[src/rtl/spmv_csr_fetch_if.sv]
// Memory-side read bus of the SpMV CSR operand fetcher: value/col_idx port plus vector port.
// The fetcher drives the master modport; the backing memories sit on the slave modport.
interface spmv_csr_fetch_if #(
  parameter int DATA_W = 16,
  parameter int ADDR_W = 8,
  parameter int VEC_AW = 4
);
  logic              o_val_ren;
  logic [ADDR_W-1:0] o_val_addr;
  logic [DATA_W-1:0] i_val_rdata;
  logic [VEC_AW-1:0] i_col_rdata;
  logic              o_vec_ren;
  logic [VEC_AW-1:0] o_vec_addr;
  logic [DATA_W-1:0] i_vec_rdata;

  modport master (
    output o_val_ren, o_val_addr, o_vec_ren, o_vec_addr,
    input  i_val_rdata, i_col_rdata, i_vec_rdata
  );

  modport slave (
    input  o_val_ren, o_val_addr, o_vec_ren, o_vec_addr,
    output i_val_rdata, i_col_rdata, i_vec_rdata
  );
endinterface

[src/rtl/spmv_csr_fetch.sv]
// CSR nonzero walker: fetches value/col_idx then vector[col], presenting one operand pair per slot.
// Optional cycle counter output o_cycle_cnt is enabled by defining SPMV_FETCH_PERF_EN.
module spmv_csr_fetch #(
  parameter int DATA_W      = 16,
  parameter int ADDR_W      = 8,
  parameter int VEC_AW      = 4,
  parameter int SLOT_CYCLES = 4
) (
  input  logic                i_clk,
  input  logic                i_rstn,
  input  logic                i_start,
  input  logic [7:0]          i_nnz,
  spmv_csr_fetch_if.master    mem,
  output logic                o_core_start,
  output logic [DATA_W-1:0]   o_data_A,
  output logic [DATA_W-1:0]   o_data_B,
  output logic [7:0]          o_count,
  output logic                o_busy,
  output logic                o_done
`ifdef SPMV_FETCH_PERF_EN
  ,
  output logic [15:0]         o_cycle_cnt
`endif
);

  // Phase counter is shared by PRIME (fixed 4 cycles) and RUN (SLOT_CYCLES cycles).
  localparam int PW = (SLOT_CYCLES > 4) ? $clog2(SLOT_CYCLES) : 2;
  localparam logic [PW-1:0] SLOT_LAST  = PW'(SLOT_CYCLES - 1);
  localparam logic [PW-1:0] PRIME_LAST = PW'(3);

  typedef enum logic [1:0] {S_IDLE, S_PRIME, S_RUN, S_DONE} state_t;

  state_t            state, state_nx;
  logic [PW-1:0]     phase;
  logic [7:0]        nnz_q;
  logic [7:0]        count_nx;
  logic [ADDR_W-1:0] fetch_idx;
  logic [VEC_AW-1:0] vec_addr_q;
  logic [DATA_W-1:0] stg_val, stg_vec;
  logic              core_start_q;
  logic              accept, more, slot_end, f0, f1, f2, present;

  // State register
  always_ff @(posedge i_clk or negedge i_rstn) begin
    if (!i_rstn) state <= S_IDLE;
    else         state <= state_nx;
  end

  // Next-state logic
  always_comb begin
    state_nx = state;
    unique case (state)
      S_IDLE:  if (i_start) state_nx = (i_nnz == 8'd0) ? S_DONE : S_PRIME;
      S_PRIME: if (phase == PRIME_LAST) state_nx = S_RUN;
      S_RUN:   if (slot_end && !more) state_nx = S_DONE;
      S_DONE:  state_nx = S_IDLE;
      default: state_nx = S_IDLE;
    endcase
  end

  // Output / strobe decode
  // NOTE: every strobe gets a default before the case so no path leaves it unassigned (no latch).
  always_comb begin
    accept   = 1'b0;
    f0       = 1'b0;
    f1       = 1'b0;
    f2       = 1'b0;
    present  = 1'b0;
    slot_end = 1'b0;
    more     = (o_count < nnz_q);
    unique case (state)
      S_IDLE:  accept = i_start;
      S_PRIME: begin
        f0      = (phase == PW'(0));
        f1      = (phase == PW'(1));
        f2      = (phase == PW'(2));
        present = (phase == PRIME_LAST);
      end
      S_RUN: begin
        slot_end = (phase == SLOT_LAST);
        f0       = more && (phase == PW'(0));
        f1       = more && (phase == PW'(1));
        f2       = more && (phase == PW'(2));
        present  = more && slot_end;
      end
      default: ;
    endcase
  end

  assign count_nx       = o_count + 8'd1;
  assign o_busy         = (state != S_IDLE);
  assign o_done         = (state == S_DONE);
  assign o_core_start   = core_start_q;
  assign mem.o_val_ren  = f0;
  assign mem.o_val_addr = fetch_idx;
  assign mem.o_vec_ren  = f1;
  // col_idx arrives in the F1 cycle itself, so it is forwarded straight to the vector port.
  assign mem.o_vec_addr = f1 ? mem.i_col_rdata : vec_addr_q;

  // NOTE: sequential state uses non-blocking assignments so all registers update from pre-edge values.
  always_ff @(posedge i_clk or negedge i_rstn) begin
    if (!i_rstn) begin
      phase        <= '0;
      nnz_q        <= '0;
      fetch_idx    <= '0;
      vec_addr_q   <= '0;
      stg_val      <= '0;
      stg_vec      <= '0;
      core_start_q <= 1'b0;
      o_data_A     <= '0;
      o_data_B     <= '0;
      o_count      <= '0;
    end else begin
      core_start_q <= (state == S_PRIME) && present;
      if (accept) begin
        nnz_q     <= i_nnz;
        o_count   <= '0;
        fetch_idx <= '0;
        phase     <= '0;
      end else if (state == S_PRIME) begin
        phase <= (phase == PRIME_LAST) ? '0 : phase + PW'(1);
      end else if (state == S_RUN) begin
        phase <= slot_end ? '0 : phase + PW'(1);
      end

      if (f1) begin
        stg_val    <= mem.i_val_rdata;
        vec_addr_q <= mem.i_col_rdata;
      end
      if (f2) stg_vec <= mem.i_vec_rdata;

      if (present) begin
        // With SLOT_CYCLES=3 the prefetch F2 lands on the hand-over edge; bypass the staging reg.
        o_data_A <= f2 ? mem.i_vec_rdata : stg_vec;
        o_data_B <= stg_val;
        o_count  <= count_nx;
        if (count_nx < nnz_q) fetch_idx <= ADDR_W'(count_nx);
      end
    end
  end

`ifdef SPMV_FETCH_PERF_EN
  always_ff @(posedge i_clk or negedge i_rstn) begin
    if (!i_rstn)                                 o_cycle_cnt <= '0;
    else if (accept)                             o_cycle_cnt <= '0;
    else if (o_busy && o_cycle_cnt != 16'hFFFF)  o_cycle_cnt <= o_cycle_cnt + 16'd1;
  end
`endif

endmodule

[src/flat_wrapper.sv]
// flat-port wrapper written by rule: the top's interface ports become plain ports
module spmv_csr_fetch_flat 
#(
  parameter int DATA_W      = 16,
  parameter int ADDR_W      = 8,
  parameter int VEC_AW      = 4,
  parameter int SLOT_CYCLES = 4
)
  (i_clk, i_rstn, i_start, i_nnz, o_core_start, o_data_A, o_data_B, o_count, o_busy, o_done, mem_o_val_ren, mem_o_val_addr, mem_o_vec_ren, mem_o_vec_addr, mem_i_val_rdata, mem_i_col_rdata, mem_i_vec_rdata);
  spmv_csr_fetch_if #(.DATA_W(DATA_W), .ADDR_W(ADDR_W), .VEC_AW(VEC_AW)) mem_i ();
  input  logic i_clk;
  input  logic i_rstn;
  input  logic i_start;
  input  logic [7:0] i_nnz;
  output logic o_core_start;
  output logic [DATA_W-1:0] o_data_A;
  output logic [DATA_W-1:0] o_data_B;
  output logic [7:0] o_count;
  output logic o_busy;
  output logic o_done;
  output wire logic [$bits(mem_i.o_val_ren)-1:0] mem_o_val_ren;
  output wire logic [$bits(mem_i.o_val_addr)-1:0] mem_o_val_addr;
  output wire logic [$bits(mem_i.o_vec_ren)-1:0] mem_o_vec_ren;
  output wire logic [$bits(mem_i.o_vec_addr)-1:0] mem_o_vec_addr;
  input wire logic [$bits(mem_i.i_val_rdata)-1:0] mem_i_val_rdata;
  input wire logic [$bits(mem_i.i_col_rdata)-1:0] mem_i_col_rdata;
  input wire logic [$bits(mem_i.i_vec_rdata)-1:0] mem_i_vec_rdata;
  assign mem_o_val_ren = mem_i.o_val_ren;
  assign mem_o_val_addr = mem_i.o_val_addr;
  assign mem_o_vec_ren = mem_i.o_vec_ren;
  assign mem_o_vec_addr = mem_i.o_vec_addr;
  assign mem_i.i_val_rdata = mem_i_val_rdata;
  assign mem_i.i_col_rdata = mem_i_col_rdata;
  assign mem_i.i_vec_rdata = mem_i_vec_rdata;
  spmv_csr_fetch #(.DATA_W(DATA_W), .ADDR_W(ADDR_W), .VEC_AW(VEC_AW), .SLOT_CYCLES(SLOT_CYCLES)) u_core (.i_clk(i_clk), .i_rstn(i_rstn), .i_start(i_start), .i_nnz(i_nnz), .mem(mem_i), .o_core_start(o_core_start), .o_data_A(o_data_A), .o_data_B(o_data_B), .o_count(o_count), .o_busy(o_busy), .o_done(o_done));
endmodule
[config.mk]
export PLATFORM = ihp-sg13g2
export DESIGN_NAME = spmv_csr_fetch_flat
export DESIGN_NICKNAME = d
export VERILOG_FILES = /design/src/rtl/spmv_csr_fetch_if.sv /design/src/rtl/spmv_csr_fetch.sv /design/src/flat_wrapper.sv
export SDC_FILE = /design/constraint.sdc
export NUM_CORES = 1
export LEC_CHECK = 0
export ABC_AREA = 1
export BUFFER_PORTS_ARGS = -buffer_cell sg13g2_buf_2
export CORE_ASPECT_RATIO = 0.9
export CORE_UTILIZATION = 35
export DETAILED_ROUTE_END_ITERATION = 6
export SLEW_MARGIN = 0
export SYNTH_ARGS = -nofsm -noshare
export SYNTH_HDL_FRONTEND = slang
export SYNTH_SLANG_ARGS = --single-unit
[constraint.sdc]
create_clock -name i_clk -period 4.7 [get_ports i_clk]
set_input_delay 0.94 -clock i_clk [delete_from_list [all_inputs] [get_ports i_clk]]
set_output_delay 0.94 -clock i_clk [all_outputs]
set_load 0.01 [all_outputs]
==> impl_metrics.toml, run 1 <==
[routing]
firstDrtPassIters = 4
drc = 0
vias = 3525
drt-total-wl_mm = 15.2
drt_iter0_drc = 182
antenna_left = 0
wl_metal3_mm = 6.77
wl_metal4_um = 221
metal2Wirelength_mm = 8.20
routed_via_density = 5.46
wire_per_inst_um = 23.5

[floorplan]
core-area_um2 = 22300
fp.dieW_um = 195
dieHeight_um = 179
initial_core_util = 0.361
nWellTaps = 0
rows = 37
die-area_um2 = 34800
pin_count = 104

[grt]
track_usage = 0.0603
antenna_found_initial = 0
grt_max_degree = 17
grt_pass1_vias = 3601
metal3_usage = 0.0942
grt-busiest-layer = "Metal2"
grt_first_pass_wirelength_mm = 23.7
use_metal2 = 0.154
grt_overflow = 0
use_metal4 = 0.000920

[clock_network]
htree_num_levels = 4
postCtsSetupBuffers = 0
cts_buffers = 17
path_clk_slew_ps = 30
cts.sinks = 97
clock-root-buffer = "buf_8"
clock_latency_ps = 300
cts.repair.resized = 0
cts_tree = "built"
max-clock-path-buffers = 2
hold_buffers = 0

[placed_design]
place_ws_ps = 2230
numPortBuffers = 103
routabilityCongestion = 0.543
dp_hpwl_mm = 12.1
placement.cell_area_um2 = 9050

[sta]
setup_viol_count_final = 0
finalHoldViolCount = 0
timing.final.ws_setup_ps = 1960
setup_tns_ps = 0
max_slew.worst_pin.slew_ps = 250
drv_fanout = 1
relSlewSlack = 0.900
rsz0062_at_grt = "false"
fin_worst_skew_ps = 11.9
fmax_mhz = 364
finalCritPeriodShare = 0.584
period_minus_slack_ps = 2740
slew_violations = 0

[synth]
syn_area_um2 = 8040
yosysWarningCount = 1
synth_compound_area_frac = 0.0639
yosysSeqAreaShare = 0.591
netlist_instances = 489
synthTopCellsByArea = "dfrbpq_1 (59%), nand2_1 (11%), nand3_1 (4.9%)"
ys_ff_latch = 97
synthXorXnorAreaFrac = 0.0126
synth_comb_area_leader = "simple AND/OR/NAND/NOR gates"
synth_top_area_cell = "dfrbpq_1"
yosys.area_share.simple = 0.228
avgSynthCellArea_um2 = 16.4
yosysTopAreaCellShare = 0.591
synth.distinct_cells = 26
syn_nets = 536
synth_mux_area_frac = 0.0316

[power_and_ir_drop]
leakage_nw = 832
switchingPower_mw = 0.846
comb_power_share = 0.254
swShare = 0.251
p_seq_frac = 0.518
power_density_nw_per_um2 = 342
internal_power_mw = 2.53
vdd_drop_max_v = 0.00397
power.share.clock = 0.228

[hold_path]
min_path_type = "flop to flop"

[outcome]
violations = "fanout limit"
outcome = "finished, violations left"

[setup_path]
cp_max_fo = 6
cp-start-kind = "flop"
ff2ff_setup_slack_ps = 2580
cp-end-kind = "output pin"
crit_arrival_ps = 1800
critPathKind = "flop to output pin"
required_ps = 3760

[final_layout]
antenna_cells = 0
fin_nets = 680
drive_gt1_frac = 0.197
syn_to_final_growth_pct = 23.0
n_fill_cell = 1349
final_cell_area_um2 = 9880

[job]
drv_cap = 0
## state kept, by name, summed over array words and instances (netlist names)
signal and count:
u_core.o_data_A 16, u_core.o_data_B 16, u_core.stg_val 16, u_core.stg_vec 16, u_core.mem.o_val_addr 8, u_core.nnz_q 8
u_core.o_count 8, u_core.vec_addr_q 4, u_core.phase 2, u_core.state 2, u_core.o_core_start 1
## per-layer routing
| metal | up-vias | part of all wire |
|---|---|---|
| Metal1 | 1924 | - |
| Metal2 | 1562 | 0.54 |
| Metal3 | 39 | 0.45 |
| Metal4 | 0 | 0.015 |
| Metal5 | - | 0 |
## cells in the final DEF (no fill, tap or decap)
master / Yosys / final
nand2_1: 117 / 117
buf_2: 9 / 103
dfrbpq_1: 97 / 97
inv_1: 68 / 83
nand3_1: 43 / 43
buf_1: 2 / 39
nor2_1: 31 / 31
o21ai_1: 27 / 27
a21oi_1: 22 / 22
and2_1: 16 / 16
buf_16: 0 / 16
mux2_1: 14 / 14
nor2b_1: 10 / 10
xnor2_1: 6 / 6
a22oi_1: 5 / 5
nand2b_1: 4 / 4
nand2_2: 3 / 3
nor4_1: 2 / 2
nor3_1: 1 / 1
nor2_2: 1 / 1
nor2b_2: 1 / 1
a21oi_2: 1 / 1
inv_2: 1 / 1
xor2_1: 1 / 1
and3_1: 1 / 1
buf_8: 2 / 1
## worst max-delay path: stages (launching register included)
cell      delay (ps)
dfrbpq_1         240
inv_1             90
nand2_1           60
nand2_1           50
nand2_1           40
nand2_1           50
nand2_1           40
nand2_1           50
nand2_1           40
nand2_1           50
nand2_1           40
nand2_1           50
nand2_1           50
nand2_1          150
nand2_1          200
mux2_1           210
buf_2             90
## cells by family (layout without fill, tap and decap cells)
| kind of cell | Yosys count | after routing |
|---|---|---|
| XOR/XNOR | 7 | 7 |
| flip-flops | 97 | 97 |
| AO/OA/AOI/OAI | 55 | 55 |
| buffers and inverters | 86 | 243 |
| AND/OR/NAND/NOR | 230 | 230 |
| multiplexers | 14 | 14 |
## cells in the mapped netlist
cell and n:
a21oi_1 22, a21oi_2 1, a22oi_1 5, and2_1 16, and3_1 1, buf_1 2
buf_2 9, buf_4 4, buf_8 2, dfrbpq_1 97, inv_1 68, inv_2 1
mux2_1 14, nand2_1 117, nand2_2 3, nand2b_1 4, nand3_1 43, nor2_1 31
nor2_2 1, nor2b_1 10, nor2b_2 1, nor3_1 1, nor4_1 2, o21ai_1 27
xnor2_1 6, xor2_1 1
## final timing paths
check,start,end,cells after the start
setup / recovery,u_core.o_count[1],mem_o_vec_addr[2],16
hold / removal,u_core.o_data_B[6],u_core.o_data_B[6],2
setup reg to reg,u_core.o_count[1],u_core.o_data_B[15],20
hold reg to reg,u_core.o_data_B[6],u_core.o_data_B[6],2
max in group asynchronous,i_rstn,u_core.mem.o_val_addr[3],4
min in group asynchronous,i_rstn,u_core.stg_val[12],1
## power groups by stage
stage                     Sequential (mW)  Clock, mW  Combinational [mW]
final                                1.75      0.769               0.857
after global routing                 1.78      0.818               0.972
after CTS                            1.76      0.790               0.876
after detailed placement             1.76          0               0.872
after global placement               1.75          0               0.849
after floorplan                      1.77          0               0.546
## through the flow
step                hold WS [ps]  std cells  power [mW]  utilization
finish                       288        646        3.38        0.443
global placement             280        614        2.60        0.406
detailed placement           283        614        2.63        0.406
global route                 303        646        3.57        0.443
CTS                          292        646        3.42        0.443
floorplan                    271        489        2.31            -
## area by class of cell
type,instances,area (um2),area share
clock buffer,17,749,0.0758
clock inverter,15,81.6,0.00826
inverter,69,377,0.0382
multi-input combinational,306,2710,0.274
sequential,97,4750,0.481
timing repair buffer,142,1220,0.123
No activity file was read; power rests on OpenSTA's default activity.
==> run 2, diff against run 1 <==
--- a/config.mk
+++ b/config.mk
@@ -5,7 +5,7 @@
 export SDC_FILE = /design/constraint.sdc
 export NUM_CORES = 1
 export LEC_CHECK = 0
-export ABC_AREA = 1
+export ABC_AREA = 0
 export BUFFER_PORTS_ARGS = -buffer_cell sg13g2_buf_2
 export CORE_ASPECT_RATIO = 0.9
 export CORE_UTILIZATION = 35
==> constraint.sdc (replaced) <==
create_clock -name i_clk -period 2.8 [get_ports i_clk]
set_input_delay 0.56 -clock i_clk [delete_from_list [all_inputs] [get_ports i_clk]]
set_output_delay 0.56 -clock i_clk [all_outputs]
set_load 0.01 [all_outputs]
==> impl_metrics.toml, run 2 <==
[outcome]
outcome = "finished, violations left"
violations = "fanout limit"

[sta]
relSlewSlack = 0.806
fin_worst_skew_ps = 2.63
drv_fanout = 1
setup_tns_ps = 0
fmax_mhz = 382
finalHoldViolCount = 0
period_minus_slack_ps = 2620
max_slew.worst_pin.slew_ps = 486
slew_violations = 0
finalCritPeriodShare = 0.934
rsz0062_at_grt = "false"
setup_viol_count_final = 0

[setup_path]
crit_arrival_ps = 2060
crit_start = "u_core.o_count[3]"
slowest_stage = "o21ai_1"
r2r-end = "u_core.stg_val[5]"
reg2reg_from = "u_core.o_count[3]"
crit_end = "mem_o_vec_addr[2]"
critical-path-max-stage-delay_ps = 320
path_cells = "inv_1 -> a221oi_1 -> a221oi_1 -> o21ai_1 -> nor4_1 -> or4_1 -> nand3_1 -> buf_4 -> mux2_1 -> buf_2"
cp-end-kind = "output pin"
cp_max_fo = 7
required_ps = 2240
crit_path_frequent_cell = "a221oi_1"
path_delay_family = "compound AO/OA/AOI/OAI gates"
r2r_cells = 12
critPathKind = "flop to output pin"
cp.depth = 10
crit_buf_inv = 3
cp-start-kind = "flop"
ff2ff_setup_slack_ps = 400

[routing]
antenna_left = 0
metal2Wirelength_mm = 8.78
firstDrtPassIters = 4
wl_metal3_mm = 7.88
wire_per_inst_um = 29.1
drt_iter0_drc = 146
vias = 3563
routed_via_density = 6.14
wl_metal4_um = 200
drc = 0
drt-total-wl_mm = 16.9

[floorplan]
die-area_um2 = 37800
pin_count = 104
nWellTaps = 0
rows = 39
dieHeight_um = 186
fp.dieW_um = 203
initial_core_util = 0.361
core-area_um2 = 24700

[final_layout]
drive_gt1_frac = 0.234
antenna_cells = 0
syn_to_final_growth_pct = 17.5
final_cell_area_um2 = 10500
fin_util = 0.423
layout_commonest_cell = "buf_2"
layout_common_cells = "buf_2 (104), dfrbpq_1 (97), mux2_1 (84), buf_1 (46), inv_1 (32)"
fin_nets = 614

[synth]
syn_area_um2 = 8900
syn_nets = 480
yosysWarningCount = 1
netlist_instances = 433
synth_top_area_cell = "dfrbpq_1"
synth_ff_type = "dfrbpq_1"
synth_common_cells = "dfrbpq_1 (97), mux2_1 (84), o21ai_1 (30)"
synth.most_common_cell = "dfrbpq_1"
ys_ff_latch = 97
synthTopCellsByArea = "dfrbpq_1 (53%), mux2_1 (17%), o21ai_1 (3.1%)"
yosysTopAreaCellShare = 0.534
synth.distinct_cells = 37
yosysSeqAreaShare = 0.534
avgSynthCellArea_um2 = 20.6

[clock_network]
hold_buffers = 0
max-clock-path-buffers = 2
cts_tree = "built"
cts.sinks = 97
cts.repair.resized = 0
htree_num_levels = 4
cts_buffers = 17
postCtsSetupBuffers = 0
path_clk_slew_ps = 30
clock_latency_ps = 290
clock-root-buffer = "buf_8"

[placed_design]
dp_hpwl_mm = 13.2
placement.cell_area_um2 = 9600
routabilityCongestion = 0.508
numPortBuffers = 103

[grt]
antenna_found_initial = 0
grt_first_pass_wirelength_mm = 26.3
grt_overflow = 0
grt_pass1_vias = 3943
grt_max_degree = 17
track_usage = 0.0610

[power_and_ir_drop]
power_density_nw_per_um2 = 563
leakage_nw = 964
vdd_drop_max_v = 0.00467

[job]
drv_cap = 0

[hold_path]
min_path_type = "flop to flop"
==> run 2: changes by cell type after synthesis, sizes merged, moves of 7 or more <==
cell	previous run	this run
or4	0	9
mux2	14	85
a221oi	0	9
and2	16	8
nor3	1	8
nor2	32	25
buf	17	36
a21oi	23	12
inv	69	17
or2	0	12
nand2	120	28
nand4	0	8
nor2b	11	4
nand3	43	11
==> run 2: power by group <==
group | total [mW] | switching [mW] | internal (mW)
clock network | 1.30 | 0.427 | 0.870
logic | 1.60 | 0.716 | 0.888
registers | 2.99 | 0.248 | 2.74
total | 5.89 | 1.39 | 4.50
==> run 2: worst register-to-register path: cells and delay by family, from the launching register on <==
| family | cells | stage delay, ps |
|---|---|---|
| DFF | 1 | 220 |
| and+or+nand+nor | 3 | 410 |
| AOI/OAI and AO/OA | 3 | 630 |
| buffers and inverters | 5 | 820 |
| muxes | 1 | 220 |
==> run 2: cell type report <==
class	instances	area, um2
Clock buffer	17	749
Clock inverter	15	81.6
Fill cell	1454	14200
Inverter	17	92.5
Multi-Input combinational cell	283	3490
Sequential cell	97	4750
Timing Repair Buffer	151	1290
==> run 2: worst min path at each step <==
stage	cells after the start	to	slack [ps]	startpoint
global placement	1	u_core.o_data_A[10]	300	u_core.stg_vec[10]
detailed placement	1	u_core.o_data_A[14]	310	u_core.o_data_A[14]
finish	1	u_core.o_data_A[11]	310	u_core.stg_vec[11]
floorplan	1	u_core.stg_val[0]	300	u_core.stg_val[0]
CTS	1	u_core.o_data_A[11]	310	u_core.stg_vec[11]
global route	1	u_core.o_data_A[11]	320	u_core.stg_vec[11]
==> run 2: stage by stage <==
step	hold WS (ps)	setup WS (ps)	std cells	power, mW
5_1_grt	320	72.4	580	6.19
2_1_floorplan	299	747	433	4.16
4_1_cts	312	62.4	577	5.94
6_report	313	183	580	5.89
3_5_place_dp	309	414	545	4.62
3_3_place_gp	303	487	545	4.57
==> run 2: metal layers <==
layer | GRT usage | vias up | share of wire
Metal1 | - | 1877 | -
Metal2 | 0.148 | 1637 | 0.52
Metal3 | 0.102 | 49 | 0.47
Metal4 | 0 | 0 | 0.012
Metal5 | 0 | - | 0
==> run 2: cells by family after synthesis <==
| kind of cell | after synthesis | share of synthesized area |
|---|---|---|
| buffers and inverters | 53 | 0.0742 |
| AO/OA/AOI/OAI | 58 | 0.0677 |
| multiplexers | 85 | 0.173 |
| XOR/XNOR | 7 | 0.0114 |
| AND/OR/NAND/NOR | 133 | 0.140 |
| flip-flops | 97 | 0.534 |
==> run 3, diff against run 2 <==
--- a/config.mk
+++ b/config.mk
@@ -10,7 +10,7 @@
 export CORE_ASPECT_RATIO = 0.9
 export CORE_UTILIZATION = 35
 export DETAILED_ROUTE_END_ITERATION = 6
-export SLEW_MARGIN = 0
+export SLEW_MARGIN = 10
 export SYNTH_ARGS = -nofsm -noshare
 export SYNTH_HDL_FRONTEND = slang
 export SYNTH_SLANG_ARGS = --single-unit
==> constraint.sdc (replaced) <==
create_clock -name i_clk -period 3.1 [get_ports i_clk]
set_input_delay 0.62 -clock i_clk [delete_from_list [all_inputs] [get_ports i_clk]]
set_output_delay 0.62 -clock i_clk [all_outputs]
set_load 0.01 [all_outputs]
==> impl_metrics.toml, run 3 (synthesis results as in run 2) <==
[sta]
fmax_mhz = 357
finalCritPeriodShare = 0.903
rsz0062_at_grt = "false"
relSlewSlack = 0.816
slew_violations = 0
max_slew.worst_pin.slew_ps = 460
setup_viol_count_final = 0
finalHoldViolCount = 0
fin_worst_skew_ps = 3.81
setup_tns_ps = 0
period_minus_slack_ps = 2800
drv_fanout = 1

[setup_path]
path_cells = "inv_1 -> a221oi_1 -> a221oi_1 -> o21ai_1 -> nor4_1 -> or4_1 -> nand3_1 -> buf_1 -> mux2_1 -> buf_2"
critical-path-max-stage-delay_ps = 300
cp-start-kind = "flop"
crit_path_frequent_cell = "a221oi_1"
crit_arrival_ps = 2180
r2r_cells = 11
slowest_stage = "o21ai_1"
critPathKind = "flop to output pin"
required_ps = 2480
cp_max_fo = 8
cp-end-kind = "output pin"

[floorplan]
core-area_um2 = 24700
nWellTaps = 0
rows = 39
fp.dieW_um = 203
initial_core_util = 0.361
dieHeight_um = 186
pin_count = 104
die-area_um2 = 37800

[final_layout]
layout_commonest_cell = "buf_2"
n_fill_cell = 1475
antenna_cells = 0
drive_gt1_frac = 0.232
layout_common_cells = "buf_2 (103), dfrbpq_1 (97), mux2_1 (84), buf_1 (45), inv_1 (32)"
syn_to_final_growth_pct = 17.1
fin_nets = 611

[clock_network]
clock-root-buffer = "buf_8"
path_clk_slew_ps = 30
max-clock-path-buffers = 2
cts_tree = "built"
cts.sinks = 97
htree_num_levels = 4
cts_buffers = 17
hold_buffers = 0
clock_latency_ps = 290
postCtsSetupBuffers = 0
cts.repair.resized = 0

[routing]
drt_iter0_drc = 149
drc = 0
wire_per_inst_um = 28.7
antenna_left = 0
drt-total-wl_mm = 16.6
metal2Wirelength_mm = 8.25
firstDrtPassIters = 4
vias = 3546
wl_metal4_um = 243
routed_via_density = 6.15
wl_metal3_mm = 8.07

[hold_path]
min_path_cells = 1
min_path_type = "flop to flop"

[power_and_ir_drop]
power_density_nw_per_um2 = 508
power.total_mw = 5.30
vdd_drop_max_v = 0.00516
leakage_nw = 964

[placed_design]
routabilityCongestion = 0.519
dp_hpwl_mm = 13.0
numPortBuffers = 103

[grt]
track_usage = 0.0597
antenna_found_initial = 0
grt_first_pass_wirelength_mm = 25.7
grt_overflow = 0
grt_pass1_vias = 3892
grt_max_degree = 17

[outcome]
outcome = "finished, violations left"
violations = "fanout limit"

[job]
drv_cap = 0
## run 3: changes by cell type in the layout (fill, tap and decap cells not counted)
cell / before / now
buf_1: 46 / 45
buf_2: 104 / 103
buf_4: 1 / 0
## run 3: area by class of cell
| class | count | area (um2) | share of cell area |
|---|---|---|---|
| Multi-Input combinational cell | 283 | 3490 | 0.335 |
| Inverter | 17 | 92.5 | 0.00887 |
| Clock buffer | 17 | 749 | 0.0719 |
| Sequential cell | 97 | 4750 | 0.456 |
| Clock inverter | 15 | 81.6 | 0.00783 |
| Timing Repair Buffer | 148 | 1260 | 0.121 |
## run 3: metal layers
metal / vias up / global-route usage / share of wire
Metal2: 1641 / 0.139 / 0.50
Metal1: 1872 / - / -
Metal3: 33 / 0.104 / 0.49
Metal5: - / 0 / 0
Metal4: 0 / 0 / 0.015
## run 3: report_power, final
group          switching, mW  internal [mW]
Combinational          0.643          0.791
Sequential             0.223           2.47
Clock                  0.382          0.786
Total                   1.25           4.05
## run 3: path summary, 6_finish.rpt
| kind | from | to | slack [ps] |
|---|---|---|---|
| setup / recovery | u_core.o_count[3] | mem_o_vec_addr[0] | 300 |
| hold / removal | u_core.stg_vec[11] | u_core.o_data_A[11] | 310 |
| setup reg to reg | u_core.o_count[0] | u_core.mem.o_val_addr[1] | 800 |
| hold reg to reg | u_core.stg_vec[11] | u_core.o_data_A[11] | 310 |
| max in group asynchronous | i_rstn | u_core.nnz_q[4] | 1730 |
| min in group asynchronous | i_rstn | u_core.stg_vec[1] | 560 |
## run 3: worst max-delay path, delay by kind of cell (launching register included)
| kind | cells | cell delay, ps |
|---|---|---|
| AO/OA/AOI/OAI | 3 | 580 |
| buffers and inverters | 3 | 420 |
| AND/OR/NAND/NOR | 3 | 420 |
| flip-flops | 1 | 230 |
| multiplexers | 1 | 220 |
## run 3: through the flow
step                      hold slack (ps)  setup WS [ps]  std cells  cell area [um2]   util
final                                 314            302        577            10400  0.422
after global routing                  316            129        577            10400  0.422
after CTS                             313            287        577            10400  0.422
after detailed placement              305            603        545             9600  0.389
after global placement                303            723        545             9600  0.389
after floorplan                       299            987        433             8900      -
